`src/rtl/pwl_sweep_pkg.sv`:
```
// Shared field codes, sweep-register bit positions and FSM encoding for the sweep engine.
// Latency: n/a (declarations only).
// Backpressure: n/a.
package pwl_sweep_pkg;

    // Register field selector, the low two bits of wr_addr
    localparam logic [1:0] FIELD_PERIOD = 2'd0;
    localparam logic [1:0] FIELD_AMP    = 2'd1;
    localparam logic [1:0] FIELD_SWEEP0 = 2'd2;
    localparam logic [1:0] FIELD_SWEEP1 = 2'd3;

    // Sweep register layout
    localparam int SW_EN         = 15;
    localparam int SW_DIR        = 14;
    localparam int SW_SHIFT      = 8;
    localparam int SW_SHIFT_BITS = 4;
    localparam int SW_RATE       = 0;
    localparam int SW_RATE_BITS  = 8;

    typedef logic [15:0] sweep_t;
    typedef logic [SW_RATE_BITS-1:0] presc_t;

    typedef enum logic {
        ST_IDLE = 1'b0,
        ST_RUN  = 1'b1
    } state_t;

endpackage

```
`src/rtl/pwl_sweep_if.sv`:
```
// Register-write front end and oscillator-facing outputs of the sweep engine.
// Latency: n/a (wiring only).
// Backpressure: none; writes and ticks are single-cycle strobes always accepted.
interface pwl_sweep_if #(
    parameter int NUM_CH      = 4,
    parameter int PERIOD_BITS = 13,
    parameter int AMP_BITS    = 6
);
    localparam int CH_BITS = $clog2(NUM_CH);

    logic                          wr_en;
    logic [CH_BITS+1:0]            wr_addr;
    logic [15:0]                   wr_data;
    logic                          tick;
    logic                          clr_overrun;
    logic [NUM_CH*PERIOD_BITS-1:0] periods;
    logic [NUM_CH*AMP_BITS-1:0]    amps;
    logic [2*NUM_CH-1:0]           sat;
    logic                          busy;
    logic                          overrun;

    // Front end drives writes and ticks, reads back the channel state
    modport master (
        output wr_en, wr_addr, wr_data, tick, clr_overrun,
        input  periods, amps, sat, busy, overrun
    );

    // Sweep engine side
    modport slave (
        input  wr_en, wr_addr, wr_data, tick, clr_overrun,
        output periods, amps, sat, busy, overrun
    );
endinterface

```
`src/rtl/pwl_sweep_step.sv`:
```
// One channel's sweep update: prescaler advance, period/amp next value, clamp and disable.
// Latency: combinational.
// Backpressure: none; caller decides whether the computed step is committed.
module pwl_sweep_step
    import pwl_sweep_pkg::*;
#(
    parameter int PERIOD_BITS = 13,
    parameter int AMP_BITS    = 6
) (
    input  logic [PERIOD_BITS-1:0] period,
    input  logic [AMP_BITS-1:0]    amp,
    input  sweep_t                 sweep0,
    input  sweep_t                 sweep1,
    input  presc_t                 cnt0,
    input  presc_t                 cnt1,
    output logic [PERIOD_BITS-1:0] period_nxt,
    output logic                   period_step,
    output logic                   period_sat,
    output presc_t                 cnt0_nxt,
    output logic [AMP_BITS-1:0]    amp_nxt,
    output logic                   amp_step,
    output logic                   amp_sat,
    output presc_t                 cnt1_nxt
);
    localparam logic [PERIOD_BITS:0] P_MAX = {1'b0, {PERIOD_BITS{1'b1}}};
    localparam logic [AMP_BITS:0]    A_MAX = {1'b0, {AMP_BITS{1'b1}}};

    logic [PERIOD_BITS-1:0] delta_raw;
    logic [PERIOD_BITS-1:0] delta;
    logic [PERIOD_BITS:0]   p_up;
    logic [AMP_BITS:0]      a_up;
    logic                   p_clamp;
    logic                   a_clamp;
    logic                   unused_bits;

    // Amp sweep has no shift; bits 13:12 are storage only
    assign unused_bits = ^{sweep0[13:12], sweep1[13:8]};

    // Prescalers: a step fires when the counter has reached the rate
    always_comb begin
        period_step = sweep0[SW_EN] && (cnt0 == sweep0[SW_RATE +: SW_RATE_BITS]);
        amp_step    = sweep1[SW_EN] && (cnt1 == sweep1[SW_RATE +: SW_RATE_BITS]);
        cnt0_nxt    = cnt0;
        cnt1_nxt    = cnt1;
        if (sweep0[SW_EN]) cnt0_nxt = period_step ? '0 : cnt0 + presc_t'(1);
        if (sweep1[SW_EN]) cnt1_nxt = amp_step    ? '0 : cnt1 + presc_t'(1);
    end

    // Exponential period step with clamp to [1, max]; one extra bit catches overflow
    always_comb begin
        delta_raw  = period >> sweep0[SW_SHIFT +: SW_SHIFT_BITS];
        delta      = (delta_raw == '0) ? PERIOD_BITS'(1) : delta_raw;
        p_up       = {1'b0, period} + {1'b0, delta};
        p_clamp    = 1'b0;
        period_nxt = period;
        if (sweep0[SW_DIR]) begin
            if (p_up > P_MAX) begin
                period_nxt = P_MAX[PERIOD_BITS-1:0];
                p_clamp    = 1'b1;
            end else begin
                period_nxt = p_up[PERIOD_BITS-1:0];
            end
        end else begin
            if (delta >= period) begin
                period_nxt = PERIOD_BITS'(1);
                p_clamp    = 1'b1;
            end else begin
                period_nxt = period - delta;
            end
        end
        period_sat = period_step && p_clamp;
    end

    // Linear amp step; hitting a bound leaves amp unchanged and saturates
    always_comb begin
        a_up    = {1'b0, amp} + {{AMP_BITS{1'b0}}, 1'b1};
        a_clamp = 1'b0;
        amp_nxt = amp;
        if (sweep1[SW_DIR]) begin
            if (a_up > A_MAX) a_clamp = 1'b1;
            else              amp_nxt = a_up[AMP_BITS-1:0];
        end else begin
            if (amp == '0) a_clamp = 1'b1;
            else           amp_nxt = amp - AMP_BITS'(1);
        end
        amp_sat = amp_step && a_clamp;
    end
endmodule

```
`src/rtl/pwl_sweep_engine.sv`:
```
// Per-channel period/amp registers with time-multiplexed exponential/linear sweeps on each tick.
// Latency: tick at T -> busy T+1..T+NUM_CH, channel k committed at end of T+1+k; writes visible next cycle.
// Backpressure: none; a tick during a pass is dropped and flagged in sticky overrun.
module pwl_sweep_engine
    import pwl_sweep_pkg::*;
#(
    parameter int NUM_CH      = 4,
    parameter int PERIOD_BITS = 13,
    parameter int AMP_BITS    = 6
) (
    input  logic       clk,
    input  logic       rst_n,
    pwl_sweep_if.slave bus
);
    localparam int CH_BITS = $clog2(NUM_CH);

    logic [PERIOD_BITS-1:0] period_q [NUM_CH];
    logic [AMP_BITS-1:0]    amp_q    [NUM_CH];
    sweep_t                 sw0_q    [NUM_CH];
    sweep_t                 sw1_q    [NUM_CH];
    presc_t                 cnt0_q   [NUM_CH];
    presc_t                 cnt1_q   [NUM_CH];
    logic [2*NUM_CH-1:0]    sat_q;
    logic                   overrun_q;
    state_t                 state_q;
    state_t                 state_d;
    logic [CH_BITS-1:0]     ch_q;
    logic                   run;
    logic                   last_ch;

    logic [CH_BITS-1:0]     wr_ch;
    logic [1:0]             wr_fld;
    logic                   coll_p;
    logic                   coll_a;

    logic [PERIOD_BITS-1:0] period_nxt;
    logic [AMP_BITS-1:0]    amp_nxt;
    logic                   period_step;
    logic                   period_sat;
    logic                   amp_step;
    logic                   amp_sat;
    presc_t                 cnt0_nxt;
    presc_t                 cnt1_nxt;

    assign wr_ch   = bus.wr_addr[CH_BITS+1:2];
    assign wr_fld  = bus.wr_addr[1:0];
    assign last_ch = (ch_q == CH_BITS'(NUM_CH - 1));

    // A same-cycle write to a field (or its sweep register) of the channel in its slot discards that sweep step
    assign coll_p = bus.wr_en && (wr_ch == ch_q) && (wr_fld == FIELD_PERIOD || wr_fld == FIELD_SWEEP0);
    assign coll_a = bus.wr_en && (wr_ch == ch_q) && (wr_fld == FIELD_AMP    || wr_fld == FIELD_SWEEP1);

    pwl_sweep_step #(
        .PERIOD_BITS (PERIOD_BITS),
        .AMP_BITS    (AMP_BITS)
    ) u_step (
        .period      (period_q[ch_q]),
        .amp         (amp_q[ch_q]),
        .sweep0      (sw0_q[ch_q]),
        .sweep1      (sw1_q[ch_q]),
        .cnt0        (cnt0_q[ch_q]),
        .cnt1        (cnt1_q[ch_q]),
        .period_nxt  (period_nxt),
        .period_step (period_step),
        .period_sat  (period_sat),
        .cnt0_nxt    (cnt0_nxt),
        .amp_nxt     (amp_nxt),
        .amp_step    (amp_step),
        .amp_sat     (amp_sat),
        .cnt1_nxt    (cnt1_nxt)
    );

    // FSM state register
    always_ff @(posedge clk) begin
        if (!rst_n) state_q <= ST_IDLE;
        else        state_q <= state_d;
    end

    // FSM next state: one pass over all channels per accepted tick
    always_comb begin
        state_d = state_q;
        case (state_q)
            ST_IDLE: if (bus.tick) state_d = ST_RUN;
            ST_RUN:  if (last_ch)  state_d = ST_IDLE;
            default: state_d = ST_IDLE;
        endcase
    end

    // FSM outputs
    always_comb begin
        run = (state_q == ST_RUN);
    end

    assign bus.busy = run;

    // Channel slot pointer, advanced once per RUN cycle and parked at 0 when idle
    always_ff @(posedge clk) begin
        if (!rst_n)   ch_q <= '0;
        else if (run) ch_q <= ch_q + CH_BITS'(1);
        else          ch_q <= '0;
    end

    // Sticky overrun: set by any tick during a pass, set beats clear
    always_ff @(posedge clk) begin
        if (!rst_n)                 overrun_q <= 1'b0;
        else if (run && bus.tick)   overrun_q <= 1'b1;
        else if (bus.clr_overrun)   overrun_q <= 1'b0;
    end

    // Channel storage: sweep commit for the slot channel, then register writes override
    always_ff @(posedge clk) begin
        if (!rst_n) begin
            for (int k = 0; k < NUM_CH; k++) begin
                period_q[k] <= '0;
                amp_q[k]    <= '0;
                sw0_q[k]    <= '0;
                sw1_q[k]    <= '0;
                cnt0_q[k]   <= '0;
                cnt1_q[k]   <= '0;
            end
            sat_q <= '0;
        end else begin
            if (run) begin
                cnt0_q[ch_q] <= cnt0_nxt;
                cnt1_q[ch_q] <= cnt1_nxt;
                if (period_step && !coll_p) begin
                    period_q[ch_q] <= period_nxt;
                    if (period_sat) begin
                        sw0_q[ch_q][SW_EN]    <= 1'b0;
                        sat_q[{ch_q, 1'b0}]   <= 1'b1;
                    end
                end
                if (amp_step && !coll_a) begin
                    amp_q[ch_q] <= amp_nxt;
                    if (amp_sat) begin
                        sw1_q[ch_q][SW_EN]    <= 1'b0;
                        sat_q[{ch_q, 1'b1}]   <= 1'b1;
                    end
                end
            end
            if (bus.wr_en) begin
                case (wr_fld)
                    FIELD_PERIOD: period_q[wr_ch] <= bus.wr_data[PERIOD_BITS-1:0];
                    FIELD_AMP:    amp_q[wr_ch]    <= bus.wr_data[AMP_BITS-1:0];
                    FIELD_SWEEP0: begin
                        sw0_q[wr_ch]           <= bus.wr_data;
                        cnt0_q[wr_ch]          <= '0;
                        sat_q[{wr_ch, 1'b0}]   <= 1'b0;
                    end
                    default: begin
                        sw1_q[wr_ch]           <= bus.wr_data;
                        cnt1_q[wr_ch]          <= '0;
                        sat_q[{wr_ch, 1'b1}]   <= 1'b0;
                    end
                endcase
            end
        end
    end

    // Flat output buses straight from the channel registers
    for (genvar g = 0; g < NUM_CH; g++) begin : g_pack
        assign bus.periods[g*PERIOD_BITS +: PERIOD_BITS] = period_q[g];
        assign bus.amps[g*AMP_BITS +: AMP_BITS]          = amp_q[g];
    end

    assign bus.sat     = sat_q;
    assign bus.overrun = overrun_q;
endmodule

```
`src/flat_wrapper.sv`:
```
// flat-port wrapper written by rule: the top's interface ports become plain ports
module pwl_sweep_engine_flat import pwl_sweep_pkg::*;
#(
    parameter int NUM_CH      = 4,
    parameter int PERIOD_BITS = 13,
    parameter int AMP_BITS    = 6
)
  (clk, rst_n, bus_wr_en, bus_wr_addr, bus_wr_data, bus_tick, bus_clr_overrun, bus_periods, bus_amps, bus_sat, bus_busy, bus_overrun);
  pwl_sweep_if #(.NUM_CH(NUM_CH), .PERIOD_BITS(PERIOD_BITS), .AMP_BITS(AMP_BITS)) bus_i ();
  input  logic clk;
  input  logic rst_n;
  input wire logic [$bits(bus_i.wr_en)-1:0] bus_wr_en;
  input wire logic [$bits(bus_i.wr_addr)-1:0] bus_wr_addr;
  input wire logic [$bits(bus_i.wr_data)-1:0] bus_wr_data;
  input wire logic [$bits(bus_i.tick)-1:0] bus_tick;
  input wire logic [$bits(bus_i.clr_overrun)-1:0] bus_clr_overrun;
  output wire logic [$bits(bus_i.periods)-1:0] bus_periods;
  output wire logic [$bits(bus_i.amps)-1:0] bus_amps;
  output wire logic [$bits(bus_i.sat)-1:0] bus_sat;
  output wire logic [$bits(bus_i.busy)-1:0] bus_busy;
  output wire logic [$bits(bus_i.overrun)-1:0] bus_overrun;
  assign bus_i.wr_en = bus_wr_en;
  assign bus_i.wr_addr = bus_wr_addr;
  assign bus_i.wr_data = bus_wr_data;
  assign bus_i.tick = bus_tick;
  assign bus_i.clr_overrun = bus_clr_overrun;
  assign bus_periods = bus_i.periods;
  assign bus_amps = bus_i.amps;
  assign bus_sat = bus_i.sat;
  assign bus_busy = bus_i.busy;
  assign bus_overrun = bus_i.overrun;
  pwl_sweep_engine #(.NUM_CH(NUM_CH), .PERIOD_BITS(PERIOD_BITS), .AMP_BITS(AMP_BITS)) u_core (.clk(clk), .rst_n(rst_n), .bus(bus_i));
endmodule
```
`config.mk`:
```
export PLATFORM = asap7
export DESIGN_NAME = pwl_sweep_engine_flat
export DESIGN_NICKNAME = d
export VERILOG_FILES = /design/src/rtl/pwl_sweep_pkg.sv /design/src/rtl/pwl_sweep_if.sv /design/src/rtl/pwl_sweep_step.sv /design/src/rtl/pwl_sweep_engine.sv /design/src/flat_wrapper.sv
export SDC_FILE = /design/constraint.sdc
export NUM_CORES = 1
export LEC_CHECK = 0
export ABC_AREA = 0
export BUFFER_PORTS_ARGS = -buffer_cell BUFx3_ASAP7_75t_R
export CORE_MARGIN = 1.2
export CORE_UTILIZATION = 55
export CORNER = TC
export DETAILED_ROUTE_END_ITERATION = 8
export GPL_TIMING_DRIVEN = 0
export HOLD_SLACK_MARGIN = 12.0
export MAX_ROUTING_LAYER = M5
export PLACE_DENSITY = 0.75
export SLEW_MARGIN = 0
export SYNTH_ARGS = -nofsm -noshare
export SYNTH_HDL_FRONTEND = slang
export SYNTH_SLANG_ARGS = --single-unit
export TNS_END_PERCENT = 30
```
`constraint.sdc`:
```
# times in ps, capacitances in fF
create_clock -name clk -period 980 [get_ports clk]
set_input_delay 98 -clock clk [delete_from_list [all_inputs] [get_ports clk]]
set_output_delay 98 -clock clk [all_outputs]
set_load 1 [all_outputs]
```
; ---- After elaboration in Yosys (flattened, before gate mapping)
; Memory sizes are Yosys's and may differ from the RTL's. A register that Yosys moved wholly into a read port is not among the register bits.
; Index checks and enable logic that the tools add are counted.
[op_classes]
addsub = 7
order_cmp = 11
n_eq_ne = 7
shifts = 1
muxes = 120
bitwise_logic = 7
n_reduce_logical = 37
[ops]
columns = cell, count
row1 = $mux 8, 17
row2 = $mux 13, 6
row3 = $mux 16, 4
row4 = $reduce_or 16->1, 4
row5 = $mux 1, 62
row6 = $mux 2, 20
row7 = $reduce_or 8->1, 4
row8 = $mux 6, 5
row9 = $reduce_or 13->1, 2
row10 = $add 8x1->8 const B, 2
row11 = $and 8x8->8, 2
row12 = $eq 8x8->1, 2
row13 = $lt 3x4->1 const B, 4
row14 = $pmux 8 s2, 1
row15 = $add 13x13->14, 1
row16 = $gt 14x13->1 const B, 1
row17 = $logic_and 1x1->1, 14
row18 = $ge 13x13->1, 1
row19 = $logic_not 13->1, 1
row20 = $shr 13x4->13, 1
row21 = $sub 13x13->13, 1
row22 = $ge 3x1->1 const B, 4
row23 = $reduce_or 6->1, 2
row24 = $demux 1 s2, 4
row25 = other kinds (21), 25
[totals]
reg_bits = 12
mem_bits_rw = 268
memories = 6
[mem_list]
columns = name, words, word_bits, read_ports, rd_clocked_by_memory_dff, write_ports, line_no
row1 = u_core.sw0_q, 4, 16, 1, 1, 4, pwl_sweep_engine.sv:19  ; sweep_t sw0_q [NUM_CH];
row2 = u_core.sw1_q, 4, 16, 1, 1, 4, pwl_sweep_engine.sv:20  ; sweep_t sw1_q [NUM_CH];
row3 = u_core.period_q, 4, 13, 5, 1, 4, pwl_sweep_engine.sv:17  ; logic [PERIOD_BITS-1:0] period_q [NUM_CH];
row4 = u_core.cnt0_q, 4, 8, 1, 1, 4, pwl_sweep_engine.sv:21  ; presc_t cnt0_q [NUM_CH];
row5 = u_core.cnt1_q, 4, 8, 1, 1, 4, pwl_sweep_engine.sv:22  ; presc_t cnt1_q [NUM_CH];
row6 = u_core.amp_q, 4, 6, 5, 1, 4, pwl_sweep_engine.sv:18  ; logic [AMP_BITS-1:0] amp_q [NUM_CH];

; ---- Logic depth before layout (Yosys ltp)
[depth]
depth_word = 20
ltp_mapped = 23
depth_no_buf = 19

; ---- By module
; A second synthesis with hierarchy kept.
[hier_totals]
hier_cells = 2084
hier_area_um2 = 249.143
[by_module_without_submodules]
columns = module, instances, cells_each, area_per_inst_um2, seq_area_each_um2
row1 = pwl_sweep_engine, 1, 1583, 195.474, 81.648
row2 = pwl_sweep_step, 1, 501, 53.669, 0.000

; ---- Least setup slack after synthesis
; No wires, ideal clock.
[synth_path]
path_type = reg2reg
from = reg u_core.ch_q[0]
to = mem u_core.period_q[1][10]
setup_time_ps = 20.1
arrival_time_ps = 716.9
setup_slack_ps = 243.0
stages_incl_launch_ff = 24
path_buffers = 4
synth_period_minus_slack_ps = 737.0
path_cell_list = DFFHQNx1 BUFx12f INVx8 BUFx12f BUFx4f AO211x2 AND4x1 AND4x1 OR3x1 BUFx2 NOR2x1 AND5x1 AO22x1 INVx1 FAx1 OA221x2 OR3x1 MAJx2 AO32x1 OA31x2 OR2x2 OA211x2 OAI22x1 AO222x2
[synth_lines]
columns = item, line_no
row1 = start: declaration, pwl_sweep_engine.sv:27  ; logic [CH_BITS-1:0] ch_q;
row2 = start signal: assignment, pwl_sweep_engine.sv:99  ; else if (run) ch_q <= ch_q + CH_BITS'(1);
row3 = end: declaration, pwl_sweep_engine.sv:17

==> results.ini <==
[clock_tree]
cts_buffer_depth = 3
clock-root-buffer = BUFx4
htree_levels = 1
clk_pin_slew_ps = 16
cts_setup_buffers = 0
worstSkewPairLatency_ps = 107
clkSinkCount = 248
cts_made_buffers = 30
cts_tree = done

[route]
vias = 19200
drt-initial-drc-count = 647
drc_errors = 0
wirelength_mm = 6.71
via_per_inst = 9.02
dr.pass1.iters = 5
route.m4.wl_mm = 1.13
m3_length_mm = 3.06
top_layer_used = M5
ant_nets = 0
post_drt_wl_per_cell_um = 3.16
wl_m2_mm = 2.31

[worst_setup_path]
crit_path_max_incr_delay_ps = 58
r2r_slack_ps = 154
end_kind = flip-flop
path_class = flip-flop to flip-flop
worst_ep_arrival_time_ps = 915
crit_start = u_core.ch_q[1]
critPathMaxFanout = 10
r2r_end = u_core.period_q[1][10]
cp-start-kind = flip-flop
critPathSlowestCell = AND5x1
ff2ff_path_depth = 21
required_ps = 1070
cp_common_cell = BUFx2
rr_startpoint = u_core.ch_q[1]
crit_path_cell_trace = BUFx2 -> BUFx2 -> BUFx2 -> AO211x2 -> AOI22x1 -> OR4x1 -> AND5x1 -> INVx1 -> AND5x1 -> AO22x1 -> INVx1 -> FAx1 -> OA221x2 -> OR3x1 -> MAJx2 -> AO32x1 -> OA31x2 -> OR2x2 -> OA211x2 -> OAI22x1 -> AO222x2

[synth]
synth_comb_area_leader = compound AO/OA/AOI/OAI gates
ys_types = 47
ys_seq_area_frac = 0.320
synth_xor_area_frac = 0.0369
yosys.area_share.simple = 0.199
synth_top_area_share = 0.320
synthTopCellsByArea = DFFHQNx1, AO32x1, OA211x2
synth_area_sq_um = 226
synth_warnings = 1
synth_compound_area_frac = 0.337
synth_fa_ha_area_frac = 0.00968
avgSynthCellArea_sq_um = 0.124
synth_seq_cells = 248
synthCells = 1821
syn-num-nets = 1849
synth_top_area_cell = DFFHQNx1
synth_flop_cell = DFFHQNx1
synth_async_sr_flop_share = 0

[hold_path]
hp-class = input port to flip-flop
min_to = u_core.sw1_q[0][15]
holdPathStages = 2
holdCritStartpoint = bus_wr_data[15]

[cells_and_area]
drive_above_1_share = 0.391
layout.nets = 1990
areaGrowthSynthToFinish_pct = 9.07
final_area_sq_um = 246
diodes = 0

[timing]
setup_tns_ps = 0
tightest_slew_ps = 126
fin_crit_ps = 826
relSlewSlack = 0.607
setup_violations = 0
skew_ps = 7.80
fmax_mhz = 1210
fin_crit_sh = 0.843
rsz0062_at_grt = false
report.final.slew_viol_count = 0
hold_viol = 0

[global_routing]
grt_pass1_vias = 16200
grt_pass1_wl_mm = 9.65
grt_use_total = 0.197
globalRoute.totalOverflow = 0
grt_max_degree = 15

[outcome]
status = finished, final reports clean

[floorplanning]
fp.dieW_um = 22.7
initial_core_util = 0.560
num_rows = 74
die_area_sq_um = 514
io_pins = 111
coreArea_sq_um = 404
die_h_um = 22.7

[job]
drv_cap = 0

[placement]
place_area_sq_um = 240
place.gp.congestion = 0.726
dp_hpwl_mm = 5.05
portBuffers = 108

[power]
p_leak_uw = 0.250
peakVddDrop_mv = 1.39
p_per_area_mw_per_mm2 = 2910

## sequential cells by signal, summed over array words and instances, names as in the netlist, 2 cells and up
signal           flops
u_core.sw0_q        56
u_core.period_q     52
u_core.sw1_q        40
u_core.cnt0_q       32
u_core.cnt1_q       32
u_core.amp_q        24
u_core.bus.sat       8
u_core.ch_q          2
## final cells by class
type	count	area (sq um)
plain buffers	134	10.9
inverters	255	11.3
flip-flops and latches	248	72.3
repair buffers	109	9.52
fillers	2175	157
clock buffers	46	6.65
well taps	148	4.32
multi-input cells	1184	131
## critical path, delay by kind of cell, from the launching register on
| family | cells | cell delay [ps] |
|---|---|---|
| fa+ha+maj | 2 | 77 |
| flops | 1 | 55 |
| simple gates | 5 | 174 |
| compound gates | 9 | 316 |
| buf+inv | 5 | 180 |
## through the flow
step,power [uW],std cells,setup slack (ps),util,hold slack [ps]
3_3_place_gp,491,2077,170,0.594,53.2
5_1_grt,730,2124,133,0.611,18.0
3_5_place_dp,492,2077,165,0.594,53.2
4_1_cts,712,2123,163,0.611,13.7
2_1_floorplan,460,1821,243,-,51.4
6_report,717,2124,154,0.611,21.4
## placed cells by master (no fill, tap or decap), drive strengths merged, types with 24 or more instances in the layout
cell / instances
XOR2: 28
INV: 255
AND3: 61
DFFHQN: 248
AND2: 104
OR2: 45
AO32: 120
OA211: 98
XNOR2: 24
AO21: 123
NOR2: 101
OA21: 69
BUF: 289
OR3: 29
AO222: 48
NAND2: 123
## how the worst max path moves through the flow
stage	endpoint	slack [ps]	cells after the start
final	u_core.period_q[1][10]	154	21
after detailed placement	u_core.period_q[1][10]	165	21
after CTS	u_core.period_q[1][10]	163	21
after floorplan	u_core.period_q[1][10]	243	23
after global placement	u_core.period_q[1][10]	170	21
after global routing	u_core.period_q[1][10]	133	21
## synthesized netlist by cell type (22+ instances only)
cell type  count
AND3x1        60
OAI22x1       23
BUFx2        115
OR3x1         29
AO221x1       22
OA21x2        69
OR2x2         45
AO222x2       48
AO21x1       122
INVx1        254
XNOR2x2       24
AO32x1       120
OA211x2       98
NOR2x1       101
XOR2x2        28
DFFHQNx1     248
NAND2x1      123
AND2x2       104
## power by group
part | internal, uW | total (uW) | switching, uW
logic | 75.8 | 178 | 102
clock network | 124 | 231 | 107
registers | 306 | 308 | 2.14
## cell families (layout without fill, tap and decap cells)
group                      count (synthesis)  after routing
adders and majority gates                 15             15
DFF                                      248            248
buffers and inverters                    389            544
xor gates and xnor gates                  52             52
and+or+nand+nor                          502            502
AOI/OAI and AO/OA                        615            615
## metal layers
| layer | GRT usage | up-vias |
|---|---|---|
| M1 | - | 6796 |
| M4 | 0.0488 | 192 |
| M2 | 0.364 | 10300 |
| M7 | - | - |
| M3 | 0.294 | 1914 |
| M5 | 0.0302 | 0 |
| M6 | - | 0 |
## repair_timing
item | CTS | global route
gates resized for setup | 0 | 0
hold endpoints to repair | 0 | 1
hold buffers | 0 | 1
Note: power is estimated with default switching activity, not from simulation.
